[config.mk]
export PLATFORM = asap7
export DESIGN_NAME = mem_access_master
export DESIGN_NICKNAME = d
export VERILOG_FILES = /design/src/rtl/mem_access_master.sv
export SDC_FILE = /design/constraint.sdc
export NUM_CORES = 1
export LEC_CHECK = 0
export BUFFER_PORTS_ARGS = -buffer_cell BUFx2_ASAP7_75t_R
export CORE_MARGIN = 0.5
export CORE_UTILIZATION = 23
export CORNER = BC
export DETAILED_ROUTE_END_ITERATION = 12
export GPL_TIMING_DRIVEN = 0
export PLACE_DENSITY = 0.5
export SYNTH_ARGS = -nofsm -noshare
export SYNTH_HDL_FRONTEND = slang
export SYNTH_SLANG_ARGS = --single-unit
[constraint.sdc]
# times in ps, capacitances in fF
create_clock -name Clk -period 290 [get_ports Clk]
set_input_delay 29 -clock Clk [delete_from_list [all_inputs] [get_ports Clk]]
set_output_delay 29 -clock Clk [all_outputs]
set_load 0.5 [all_outputs]
[src/rtl/mem_access_master.sv]
// rtl/mem_access_master.sv - byte-wide data-memory initiator for MEM-stage loads/stores
//
// Purpose: turns one load/store command into 1, 2 or 4 big-endian single-byte
// req/ack transactions, assembles and extends load data, and holds Busy so
// the pipeline stalls until the access completes or times out.
//
// Ports:
//   Clk, Reset (sync, active-low)
//   Start, OpWe, OpSize, OpSigned, OpAd, OpWdata   command from the MEM stage
//   Busy, Done, Err, RdData                          status / load result
//   MemReq, MemWe, MemAd, MemWdata, MemRdata, MemAck byte memory port
module mem_access_master #(
    parameter int ADDR_W  = 16,
    parameter int TIMEOUT = 255
) (
    input  logic              Clk,
    input  logic              Reset,
    input  logic              Start,
    input  logic              OpWe,
    input  logic [1:0]        OpSize,
    input  logic              OpSigned,
    input  logic [ADDR_W-1:0] OpAd,
    input  logic [31:0]       OpWdata,
    output logic              Busy,
    output logic              Done,
    output logic              Err,
    output logic [31:0]       RdData,
    output logic              MemReq,
    output logic              MemWe,
    output logic [ADDR_W-1:0] MemAd,
    output logic [7:0]        MemWdata,
    input  logic [7:0]        MemRdata,
    input  logic              MemAck
);

    localparam int WAIT_W = $clog2(TIMEOUT + 1);
    // Last wait count before a stalled byte gives up: the counter would reach TIMEOUT.
    localparam logic [WAIT_W-1:0] WAIT_LAST = WAIT_W'(TIMEOUT - 1);

    typedef enum logic [1:0] {IDLE, XFER, DONE} state_t;

    state_t              state, state_nx;
    logic                we_q;
    logic [1:0]          size_q;
    logic                signed_q;
    logic [ADDR_W-1:0]   ad_q;
    logic [31:0]         wdata_q;   // sized store value, left-aligned so byte idx is MSB-first
    logic [1:0]          idx;
    logic [WAIT_W-1:0]   wait_cnt;
    logic [31:0]         acc;
    logic [31:0]         rd_data;
    logic                err;

    logic                xfer;
    logic                last_byte;
    logic                stalled_out;
    logic [1:0]          last_idx;
    logic [31:0]         acc_nx;

    function automatic logic [31:0] extend(input logic [31:0] a, input logic [1:0] sz,
                                           input logic s);
        case (sz)
            2'd0:    extend = {{24{s & a[7]}}, a[7:0]};
            2'd1:    extend = {{16{s & a[15]}}, a[15:0]};
            default: extend = a;
        endcase
    endfunction

    always_comb begin
        case (size_q)
            2'd0:    last_idx = 2'd0;
            2'd1:    last_idx = 2'd1;
            default: last_idx = 2'd3;
        endcase
    end

    assign xfer        = (state == XFER);
    assign last_byte   = (idx == last_idx);
    assign stalled_out = xfer && !MemAck && (wait_cnt == WAIT_LAST);
    assign acc_nx      = {acc[23:0], MemRdata};

    // State register
    always_ff @(posedge Clk) begin
        if (!Reset) state <= IDLE;
        else        state <= state_nx;
    end

    // Next-state logic
    always_comb begin
        state_nx = state;
        case (state)
            IDLE: if (Start) state_nx = XFER;
            XFER: if ((MemAck && last_byte) || stalled_out) state_nx = DONE;
            DONE: state_nx = IDLE;
            default: state_nx = IDLE;
        endcase
    end

    // Datapath: command latch, byte sequencing, load assembly
    always_ff @(posedge Clk) begin
        if (!Reset) begin
            we_q     <= 1'b0;
            size_q   <= 2'd0;
            signed_q <= 1'b0;
            ad_q     <= '0;
            wdata_q  <= '0;
            idx      <= 2'd0;
            wait_cnt <= '0;
            acc      <= '0;
            rd_data  <= '0;
            err      <= 1'b0;
        end else begin
            case (state)
                IDLE: begin
                    if (Start) begin
                        we_q     <= OpWe;
                        size_q   <= OpSize;
                        signed_q <= OpSigned;
                        ad_q     <= OpAd;
                        case (OpSize)
                            2'd0:    wdata_q <= {OpWdata[7:0], 24'd0};
                            2'd1:    wdata_q <= {OpWdata[15:0], 16'd0};
                            default: wdata_q <= OpWdata;
                        endcase
                        idx      <= 2'd0;
                        wait_cnt <= '0;
                        acc      <= '0;
                        err      <= 1'b0;
                    end
                end
                XFER: begin
                    if (MemAck) begin
                        if (!we_q) begin
                            acc <= acc_nx;
                            if (last_byte) rd_data <= extend(acc_nx, size_q, signed_q);
                        end
                        wait_cnt <= '0;
                        idx      <= idx + 2'd1;
                    end else begin
                        wait_cnt <= wait_cnt + WAIT_W'(1);
                        if (stalled_out) err <= 1'b1;
                    end
                end
                default: ;
            endcase
        end
    end

    // Outputs
    always_comb begin
        Busy     = (state != IDLE);
        Done     = (state == DONE);
        Err      = err;
        RdData   = rd_data;
        MemReq   = xfer;
        MemWe    = xfer & we_q;
        MemAd    = '0;
        MemWdata = 8'd0;
        if (xfer) begin
            MemAd = ad_q + ADDR_W'(idx);
            case (idx)
                2'd0:    MemWdata = wdata_q[31:24];
                2'd1:    MemWdata = wdata_q[23:16];
                2'd2:    MemWdata = wdata_q[15:8];
                default: MemWdata = wdata_q[7:0];
            endcase
        end
    end

endmodule

==> flow_metrics.env, run 1 <==
export IMPL_outcome="finished, violations left"
export IMPL_violations="setup timing"
export IMPL_worstPathCellList="OR2x2 > FAx1 > INVx1 > OR5x1 > BUFx6f > OR4x1 > AND3x1 > BUFx3"
export IMPL_syn_avg_cell_area_um2=0.130
export IMPL_grt_pass1_wl_um=3810
export IMPL_yosysWarnings=1
export IMPL_grt_setup_unrepaired="yes"
export IMPL_overflow=0
export IMPL_gp_congestion=0.552
export IMPL_drt_iter0_markers=130
export IMPL_vdd_drop_max_mv=5.45
export IMPL_wl_m2_um=1130
export IMPL_clockBufferDepth=2
export IMPL_netlist_top_cells_area="DFFHQNx1 37%, OA211x2 8.4%, OA31x2 5.7%"
export IMPL_p_leak_nw=77.3
export IMPL_cts_max_level=4
export IMPL_grt_max_degree=17
export IMPL_die_w_um=21.5
export IMPL_vias=7344
export IMPL_first_global_vias=6865
export IMPL_slowest_delay_ps=43
export IMPL_finalWorstSetupSlack_ps=-13.7
export IMPL_worstSetupPathDepth=8
export IMPL_wl_per_cell_um=2.34
export IMPL_ys_ff_latch=121
export IMPL_finalClockSkew_ps=5.99
export IMPL_cts_sinks=121
export IMPL_start_util_pct=23.3
export IMPL_yosysTopAreaCellShare_pct=36.7
export IMPL_crit_arrival_ps=275
export IMPL_synth_async_reset_ratio_pct=0
export IMPL_io_pins=125
export IMPL_postRouteAntennaNets=0
export IMPL_synth_top_flop_cell="DFFHQNx1"
export IMPL_startpoint_type="register"
export IMPL_pre_cts_ws_ps=-28.5
export IMPL_reg2reg_from="idx[0]"
export IMPL_path_buf_inv=3
export IMPL_via_per_inst=6.73
export IMPL_fp_coreArea_um2=413
export IMPL_nFillCells=1953
export IMPL_netlist_instances=738
export IMPL_final_common_cell="BUFx2"
export IMPL_cp_top_family="simple AND/OR/NAND/NOR gates"
export IMPL_fp_row_count=75
export IMPL_crit_required_ps=261
export IMPL_min_period_ps=304
export IMPL_synth_cell_types=35
export IMPL_finalCritPeriodShare_pct=105
export IMPL_setup_violations_final=9
export IMPL_port_buffers=124
export IMPL_ys_seq_area_share_pct=36.7
export IMPL_setup_tns_ps=-77.6
export IMPL_yosysTopAreaCell="DFFHQNx1"
export IMPL_syn_num_nets=803
export IMPL_finalHoldViolations=0
export IMPL_finalPower_mw=1.79
export IMPL_reg2reg_slack_ps=62
export IMPL_drv_cap=0
export IMPL_hp_start="OpWdata[11]"
export IMPL_ff2ff_path_depth=7
export IMPL_mostFrequentLayoutCells="207 x BUFx2, 120 x DFFHQNx1, 97 x INVx1"
export IMPL_power_density_nw_per_um2=15100
export IMPL_maxSlewViolCount=0
export IMPL_post_dp_hpwl_um=1920
export IMPL_finalNonFillerCells=1092
export IMPL_wirelength_um=2560
export IMPL_r2r_end="RdData[17]"
export IMPL_die_y_um=21.5
export IMPL_area_growth_syn_to_layout_pct=23.7
export IMPL_route_detailed_drc=0
export IMPL_drive_gt1_share_pct=52.0
export IMPL_wl_m4_um=150
export IMPL_critical_path_max_fanout=5
export IMPL_slowest_stage="DFFHQNx2"
export IMPL_crit_start="idx[0]"
export IMPL_final_util_pct=28.8
export IMPL_hp_class="primary input to register"
export IMPL_cts_root_buf="BUFx4"
export IMPL_crit_end="MemAd[15]"
export IMPL_dr_pass1_iters=4
export IMPL_dp_cells=1012
export IMPL_max_slew_margin_rel_pct=70.5
export IMPL_max_freq_mhz=3290
export IMPL_worst_setup_path_end_kind="output pin"
export IMPL_tightest_slew_ps=94.5
export IMPL_clk_pin_slew_ps=11
export IMPL_cts_buffers=17
export IMPL_fin_nets=995
export IMPL_insertion_delay_ps=64
export IMPL_wl_m3_um=1230
export IMPL_cts_tree="done"
export IMPL_synthesis_area_um2=96.2
export IMPL_antenna_cells=0
export IMPL_grt_usage_pct=6.77
export IMPL_crit_type="register to output pin"
export IMPL_die_area_um2=460
[cell type report]
cell class / instances / area [µm²] / share of cell area [%]
Inverter: 100 / 4.43 / 3.73
Buffer: 59 / 4.68 / 3.93
Timing Repair Buffer: 174 / 13.0 / 10.9
Sequential cell: 121 / 35.3 / 29.7
Clock buffer: 27 / 4.99 / 4.19
Multi-Input combinational cell: 457 / 51.9 / 43.6
Tap cell: 150 / 4.37 / 3.68
Clock inverter: 4 / 0.321 / 0.270
[cell families after synthesis]
logic type	after synthesis	share of synthesized area, %
DFF	121	36.7
AOI/OAI and AO/OA	238	33.0
buffers and inverters	160	9.47
adders and majority gates	1	0.212
and+or+nand+nor	213	19.8
xor gates and xnor gates	5	0.833
[state kept, by name, summed over array words and instances, names as in the netlist, 2 cells and up]
| signal | cells |
|---|---|
| state | 2 |
| idx | 2 |
| ad_q | 16 |
| acc | 24 |
| wdata_q | 32 |
| size_q | 2 |
| RdData | 32 |
| wait_cnt | 8 |
[worst register-to-register path, delay by kind of cell (launching register included)]
kind | cells | stage delay, ps
DFF | 1 | 43
buffers and inverters | 3 | 72
AOI/OAI and AO/OA | 3 | 82
and+or+nand+nor | 1 | 20
[layer usage]
metal  track usage [%]  share of wire (%)
M2                16.2                 44
M3                13.5                 48
M4                1.82                5.9
M5                1.38                1.9
M6                   0                  0
M7                   0                  0
[timing repair]
action                                 4_1_cts  5_1_grt
resized for setup                           11        5
setup buffers                                7        5
endpoints found under the hold margin       23        1
cloned                                       0        1
setup endpoints to repair                   14       11
hold buffers                                37        1
pin swaps                                    5        4
[report_power, final]
part,switching [mW],internal (mW)
registers,0.0291,0.687
logic,0.171,0.159
clock network,0.270,0.478
[cell usage after synthesis, types with 2 or more instances]
master / number
BUFx6f: 3
AO211x2: 9
AO21x1: 37
AOI22x1: 10
OR5x1: 3
AND3x1: 42
XOR2x2: 2
NAND2x1: 53
AND4x1: 2
OAI21x1: 11
AOI21x1: 4
NOR2x1: 23
OA211x2: 69
OR4x1: 7
OR3x1: 17
OA31x2: 25
AO221x1: 8
AND2x2: 39
OA21x2: 46
NAND3x1: 2
OR2x2: 24
XNOR2x2: 3
BUFx2: 51
AOI221x1: 14
INVx2: 2
BUFx3: 6
DFFHQNx1: 121
INVx1: 97
AO31x2: 2
[how the worst min path moves through the flow]
stage / end / slack [ps] / depth (start not counted)
2_1_floorplan: Err / 37 / 2
3_3_place_gp: RdData[22] / 43 / 1
3_5_place_dp: RdData[16] / 42 / 1
4_1_cts: wdata_q[10] / 0.01 / 4
5_1_grt: ad_q[15] / 0.3 / 3
6_report: wdata_q[11] / 3 / 4
[through the flow]
stage                     cell area, µm²  hold WS (ps)
after global placement               110          42.6
after detailed placement             110          41.9
after CTS                            118        0.0113
final                                119          3.17
after global routing                 119         0.251
after floorplan                     96.2          37.1
Note: power is estimated with default switching activity, not from simulation.
==> inputs of run 2 (changes only) <==
--- a/config.mk
+++ b/config.mk
@@ -6,11 +6,12 @@
 export NUM_CORES = 1
 export LEC_CHECK = 0
 export BUFFER_PORTS_ARGS = -buffer_cell BUFx2_ASAP7_75t_R
+export CORE_ASPECT_RATIO = 0.9
 export CORE_MARGIN = 0.5
 export CORE_UTILIZATION = 23
 export CORNER = BC
 export DETAILED_ROUTE_END_ITERATION = 12
-export GPL_TIMING_DRIVEN = 0
+export GPL_TIMING_DRIVEN = 1
 export PLACE_DENSITY = 0.5
 export SYNTH_ARGS = -nofsm -noshare
 export SYNTH_HDL_FRONTEND = slang
==> run 2 against run 1 <==
Compared with the run above:
- the flow now finishes without violations
- register-to-register slack worse by 22 ps
- clock skew decreased by 0.88 ps
- combinational power fell by 8.5%
- final cell count fell by 6.1%
- utilization fell by 0.15 points
- cell area is 0.85% lower
- count of clock-buffer cells in the layout decreased by 1
- worst setup slack improved by 16 ps
- die area about the same
- clock power is 58% higher
- worst hold slack got worse by 1.8 ps
- via count down 4.6%
- critical endpoint is now MemAd[12]
==> flow_metrics.env, run 2 (same netlist as run 1, synthesis figures left out) <==
export IMPL_outcome="completed"
export IMPL_grt_pass1_wl_um=3480
export IMPL_die_y_um=20.4
export IMPL_post_dp_hpwl_um=1580
export IMPL_finalNonFillerCells=1025
export IMPL_dp_cells=962
export IMPL_critical_path_max_fanout=7
export IMPL_slowest_delay_ps=42
export IMPL_overflow=0
export IMPL_use_m4_pct=1.95
export IMPL_worstSetupPathDepth=8
export IMPL_m3_usage_pct=10.9
export IMPL_max_slew_margin_rel_pct=41.2
export IMPL_fp_coreArea_um2=412
export IMPL_maxSlewViolCount=0
export IMPL_startpoint_type="register"
export IMPL_crit_arrival_ps=259
export IMPL_clockBufferDepth=2
export IMPL_fin_nets=935
export IMPL_first_global_vias=6557
export IMPL_min_period_ps=288
export IMPL_cts_tree="done"
export IMPL_max_freq_mhz=3480
export IMPL_insertion_delay_ps=61
export IMPL_power_density_nw_per_um2=18600
export IMPL_worstPathCellList="OR2x2 > FAx1 > INVx1 > OR5x2 > BUFx6f > OR3x1 > AND3x1 > BUFx3"
export IMPL_final_util_pct=28.6
export IMPL_whs_path_depth=3
export IMPL_drive_gt1_share_pct=48.8
export IMPL_fp_row_count=71
export IMPL_final_common_cell="BUFx2"
export IMPL_tightest_slew_ps=188
export IMPL_worst_setup_path_end_kind="output pin"
export IMPL_regArea_um2=35.3
export IMPL_grt_max_degree=101
export IMPL_clk_pin_slew_ps=10
export IMPL_dr_pass1_iters=4
export IMPL_multi_input_area_um2=51.8
export IMPL_grt_usage_pct=6.04
export IMPL_fin_area_um2=118
export IMPL_setup_tns_ps=0
export IMPL_antenna_cells=0
export IMPL_crit_required_ps=261
export IMPL_wirelength_um=2300
export IMPL_drv_cap=0
export IMPL_mostFrequentLayoutCells="143 x BUFx2, 120 x DFFHQNx1, 97 x INVx1"
export IMPL_io_pins=125
export IMPL_wl_per_cell_um=2.24
export IMPL_cts_max_level=4
export IMPL_p_leak_nw=77.3
export IMPL_die_w_um=22.6
export IMPL_use_m2_pct=14.9
export IMPL_die_area_um2=460
export IMPL_vdd_drop_max_mv=7.40
export IMPL_route_detailed_drc=0
export IMPL_nFillCells=1848
export IMPL_grt_setup_unrepaired="yes"
export IMPL_setup_violations_final=0
export IMPL_gp_congestion=0.533
export IMPL_cts_sinks=121
export IMPL_area_growth_syn_to_layout_pct=22.6
export IMPL_drt_iter0_markers=120
export IMPL_path_buf_inv=3
export IMPL_via_per_inst=6.84
export IMPL_port_buffers=124
export IMPL_vias=7006
export IMPL_cts_root_buf="BUFx8"
export IMPL_finalCritPeriodShare_pct=99.2
export IMPL_slowest_stage="OR5x2"
export IMPL_crit_type="register to output pin"
export IMPL_hp_class="primary input to register"
export IMPL_finalWorstSetupSlack_ps=2.43
export IMPL_cts_buffers=17
export IMPL_start_util_pct=23.4
export IMPL_finalHoldViolations=0
export IMPL_pre_cts_ws_ps=33.3
export IMPL_ff2ff_path_depth=5
export IMPL_busiest_layer="M2"
export IMPL_postRouteAntennaNets=0
export IMPL_cp_top_family="simple AND/OR/NAND/NOR gates"
export IMPL_place_area_um2=107
export IMPL_finalClockSkew_ps=5.11
-- run 2: area by class of cell --
cell class / instances / area share [%]
inverters: 100 / 3.76
clock inverters: 6 / 0.692
clock buffers: 26 / 6.87
well taps: 142 / 3.51
multi-input cells: 457 / 43.9
flip-flops and latches: 121 / 29.9
repair buffers: 173 / 11.3
-- run 2: worst min-delay path: stages --
cell	delay, ps
BUFx2	14
AND3x1	13
OA21x2	16
-- run 2: timing repair --
item | CTS | global route
pin swaps | 1 | 0
gates cloned | 0 | 1
hold endpoints to repair | 21 | 3
setup endpoints to repair | 9 | 8
resized for setup | 1 | 7
setup buffers | 3 | 3
hold buffers | 21 | 3
-- run 2: path summary, 6_finish.rpt --
| check | startpoint | to | slack, ps |
|---|---|---|---|
| setup / recovery | idx[0] | MemAd[12] | 2 |
| hold / removal | MemRdata[7] | acc[7] | 1 |
| setup reg to reg | idx[1] | RdData[27] | 40 |
| hold reg to reg | RdData[19] | RdData[19] | 43 |
-- run 2: per-layer routing --
| layer | wire, µm | part of all wire, % |
|---|---|---|
| M2 | 1040 | 45 |
| M3 | 1030 | 45 |
| M4 | 143 | 6.2 |
| M5 | 82 | 3.6 |
| M6 | 0 | 0 |
| M7 | 0 | 0 |
-- run 2: through the flow --
step	power, mW	hold slack (ps)
global route	2.25	0.405
floorplan	0.967	37.1
detailed placement	1.03	42.3
global placement	1.03	42.4
CTS	2.21	0.333
finish	2.20	1.40
-- run 2: where the power goes --
group,leakage [nW],total (mW),switching (mW),internal [mW]
Sequential,19.8,0.723,0.0345,0.688
Combinational,48.8,0.301,0.155,0.147
Clock,8.68,1.18,0.351,0.824
==> inputs of run 3 (changes only) <==
--- a/config.mk
+++ b/config.mk
@@ -13,6 +13,7 @@
 export DETAILED_ROUTE_END_ITERATION = 12
 export GPL_TIMING_DRIVEN = 1
 export PLACE_DENSITY = 0.5
+export SETUP_SLACK_MARGIN = 5.0
 export SYNTH_ARGS = -nofsm -noshare
 export SYNTH_HDL_FRONTEND = slang
 export SYNTH_SLANG_ARGS = --single-unit
==> constraint.sdc (replaced) <==
# times in ps, capacitances in fF
create_clock -name Clk -period 290 [get_ports Clk]
set_input_delay 29 -clock Clk [delete_from_list [all_inputs] [get_ports Clk]]
set_output_delay 29 -clock Clk [all_outputs]
set_load 10 [all_outputs]
==> run 3 against run 2 <==
Compared with the run above:
- the run now ends with setup timing unresolved
- die area is the same
- non-clock buffer count is 4 higher
- worst setup slack got worse by 16 ps
- count of clock-buffer cells in the layout is 1 lower
- critical path depth is the same
- largest power group unchanged
- clock skew increased by 2.2 ps
==> flow_metrics.env, run 3 (same netlist as run 1, synthesis figures left out) <==
export IMPL_crit_arrival_ps=275
export IMPL_outcome="finished, violations left"
export IMPL_setup_violations_final=7
export IMPL_pre_cts_ws_ps=19.9
export IMPL_cts_root_buf="BUFx8"
export IMPL_final_util_pct=28.6
export IMPL_via_per_inst=6.78
export IMPL_hp_class="primary input to register"
export IMPL_grt_pass1_wl_um=3560
export IMPL_drive_gt1_share_pct=49.6
export IMPL_wl_m3_um=1070
export IMPL_max_slew_margin_rel_pct=54.4
export IMPL_io_pins=125
export IMPL_gp_congestion=0.539
export IMPL_top_layer="M5"
export IMPL_die_w_um=22.6
export IMPL_post_dp_hpwl_um=1560
export IMPL_fp_row_count=71
export IMPL_startpoint_type="register"
export IMPL_min_period_ps=304
export IMPL_vdd_drop_max_mv=7.44
export IMPL_vias=6972
export IMPL_max_freq_mhz=3290
export IMPL_p_leak_nw=77.6
export IMPL_postRouteAntennaNets=0
export IMPL_antenna_cells=0
export IMPL_finalClockSkew_ps=7.34
export IMPL_mostFrequentLayoutCells="142 x BUFx2, 119 x DFFHQNx1, 97 x INVx1"
export IMPL_fin_nets=939
export IMPL_wirelength_um=2280
export IMPL_route_detailed_drc=0
export IMPL_finalPower_mw=2.10
export IMPL_place_area_um2=107
export IMPL_clk_pin_slew_ps=10
export IMPL_finalHoldViolations=0
export IMPL_cts_tree="done"
export IMPL_drv_cap=0
export IMPL_setup_tns_ps=-65.5
export IMPL_worst_setup_path_end_kind="output pin"
export IMPL_final_common_cell="BUFx2"
export IMPL_fp_coreArea_um2=412
export IMPL_start_util_pct=23.4
export IMPL_first_global_vias=6734
export IMPL_cts_max_level=4
export IMPL_area_growth_syn_to_layout_pct=22.4
export IMPL_finalCritPeriodShare_pct=105
export IMPL_critical_path_max_fanout=5
export IMPL_finalWorstSetupSlack_ps=-13.9
export IMPL_drt_iter0_markers=117
export IMPL_maxSlewViolCount=0
export IMPL_tightest_slew_ps=146
export IMPL_crit_type="register to output pin"
export IMPL_violations="setup timing"
export IMPL_grt_setup_unrepaired="yes"
export IMPL_cts_sinks=121
export IMPL_die_y_um=20.4
export IMPL_fin_area_um2=118
export IMPL_wl_m4_um=175
export IMPL_grt_max_degree=101
export IMPL_clockBufferDepth=2
export IMPL_crit_required_ps=261
export IMPL_overflow=0
export IMPL_power_density_nw_per_um2=17800
export IMPL_cts_buffers=17
export IMPL_grt_usage_pct=6.16
export IMPL_wl_m2_um=973
export IMPL_wl_per_cell_um=2.21
export IMPL_die_area_um2=460
export IMPL_insertion_delay_ps=61
export IMPL_port_buffers=124
export IMPL_dr_pass1_iters=5
-- run 3: changes by cell type in the layout (fill, tap and decap cells not counted), moves of 2 or more --
| cell | delta |
|---|---|
| BUFx4f | +4 |
| BUFx3 | -6 |
| BUFx12 | -2 |
| AND3x1 | -3 |
| BUFx24 | -3 |
| AND3x2 | +2 |
| INVx3 | +3 |
| BUFx6f | +10 |
-- run 3: where the power goes --
| group | internal [mW] | total, mW | switching [mW] |
|---|---|---|---|
| clock | 0.672 | 1.01 | 0.334 |
| sequential | 0.689 | 0.723 | 0.0341 |
| combinational | 0.151 | 0.367 | 0.216 |
-- run 3: critical path: stages (launching register included) --
cell and delay [ps]:
DFFHQNx2 41, OR2x2 20, FAx1 19, INVx1 12, OR5x2 48, BUFx3 19
OR3x1 23, AND3x2 16, BUFx6f 16
-- run 3: per-layer routing --
layer  track usage, %  vias to the layer above
M1                  -                     2825
M2               13.8                     3805
M3               12.0                      270
M4               2.64                       72
M5               1.69                        0
M6                  0                        0
M7                  0                        -
-- run 3: cell type report --
cell class | count | area (µm²)
multi-input cells | 457 | 52.1
inverters | 100 | 4.43
repair buffers | 177 | 14.5
flip-flops and latches | 121 | 35.3
fillers | 1872 | 294
well taps | 142 | 4.14
clock inverters | 7 | 0.598
clock buffers | 25 | 6.79
-- run 3: stage by stage --
step | hold WS (ps) | cells
after global placement | 42.4 | 962
after floorplan | 37.1 | 738
after global routing | 1.37 | 1029
after detailed placement | 41.9 | 962
final | 1.57 | 1029
after CTS | 0.207 | 1028
-- run 3: what timing repair did --
| item | in CTS | in global routing |
|---|---|---|
| endpoints found under the hold margin | 18 | 1 |
| setup buffers | 6 | 1 |
| endpoints found under the setup margin | 15 | 13 |
| hold buffers | 28 | 1 |
| pin swaps | 5 | 4 |
| resized for setup | 36 | 4 |
-- run 3: final timing paths --
kind	startpoint	end	slack (ps)	depth (start not counted)
min reg2reg	RdData[23]	RdData[23]	43	1
min	MemAck	Err	2	4
max reg2reg	idx[1]	RdData[22]	49	5
max	idx[0]	MemAd[12]	-14	8
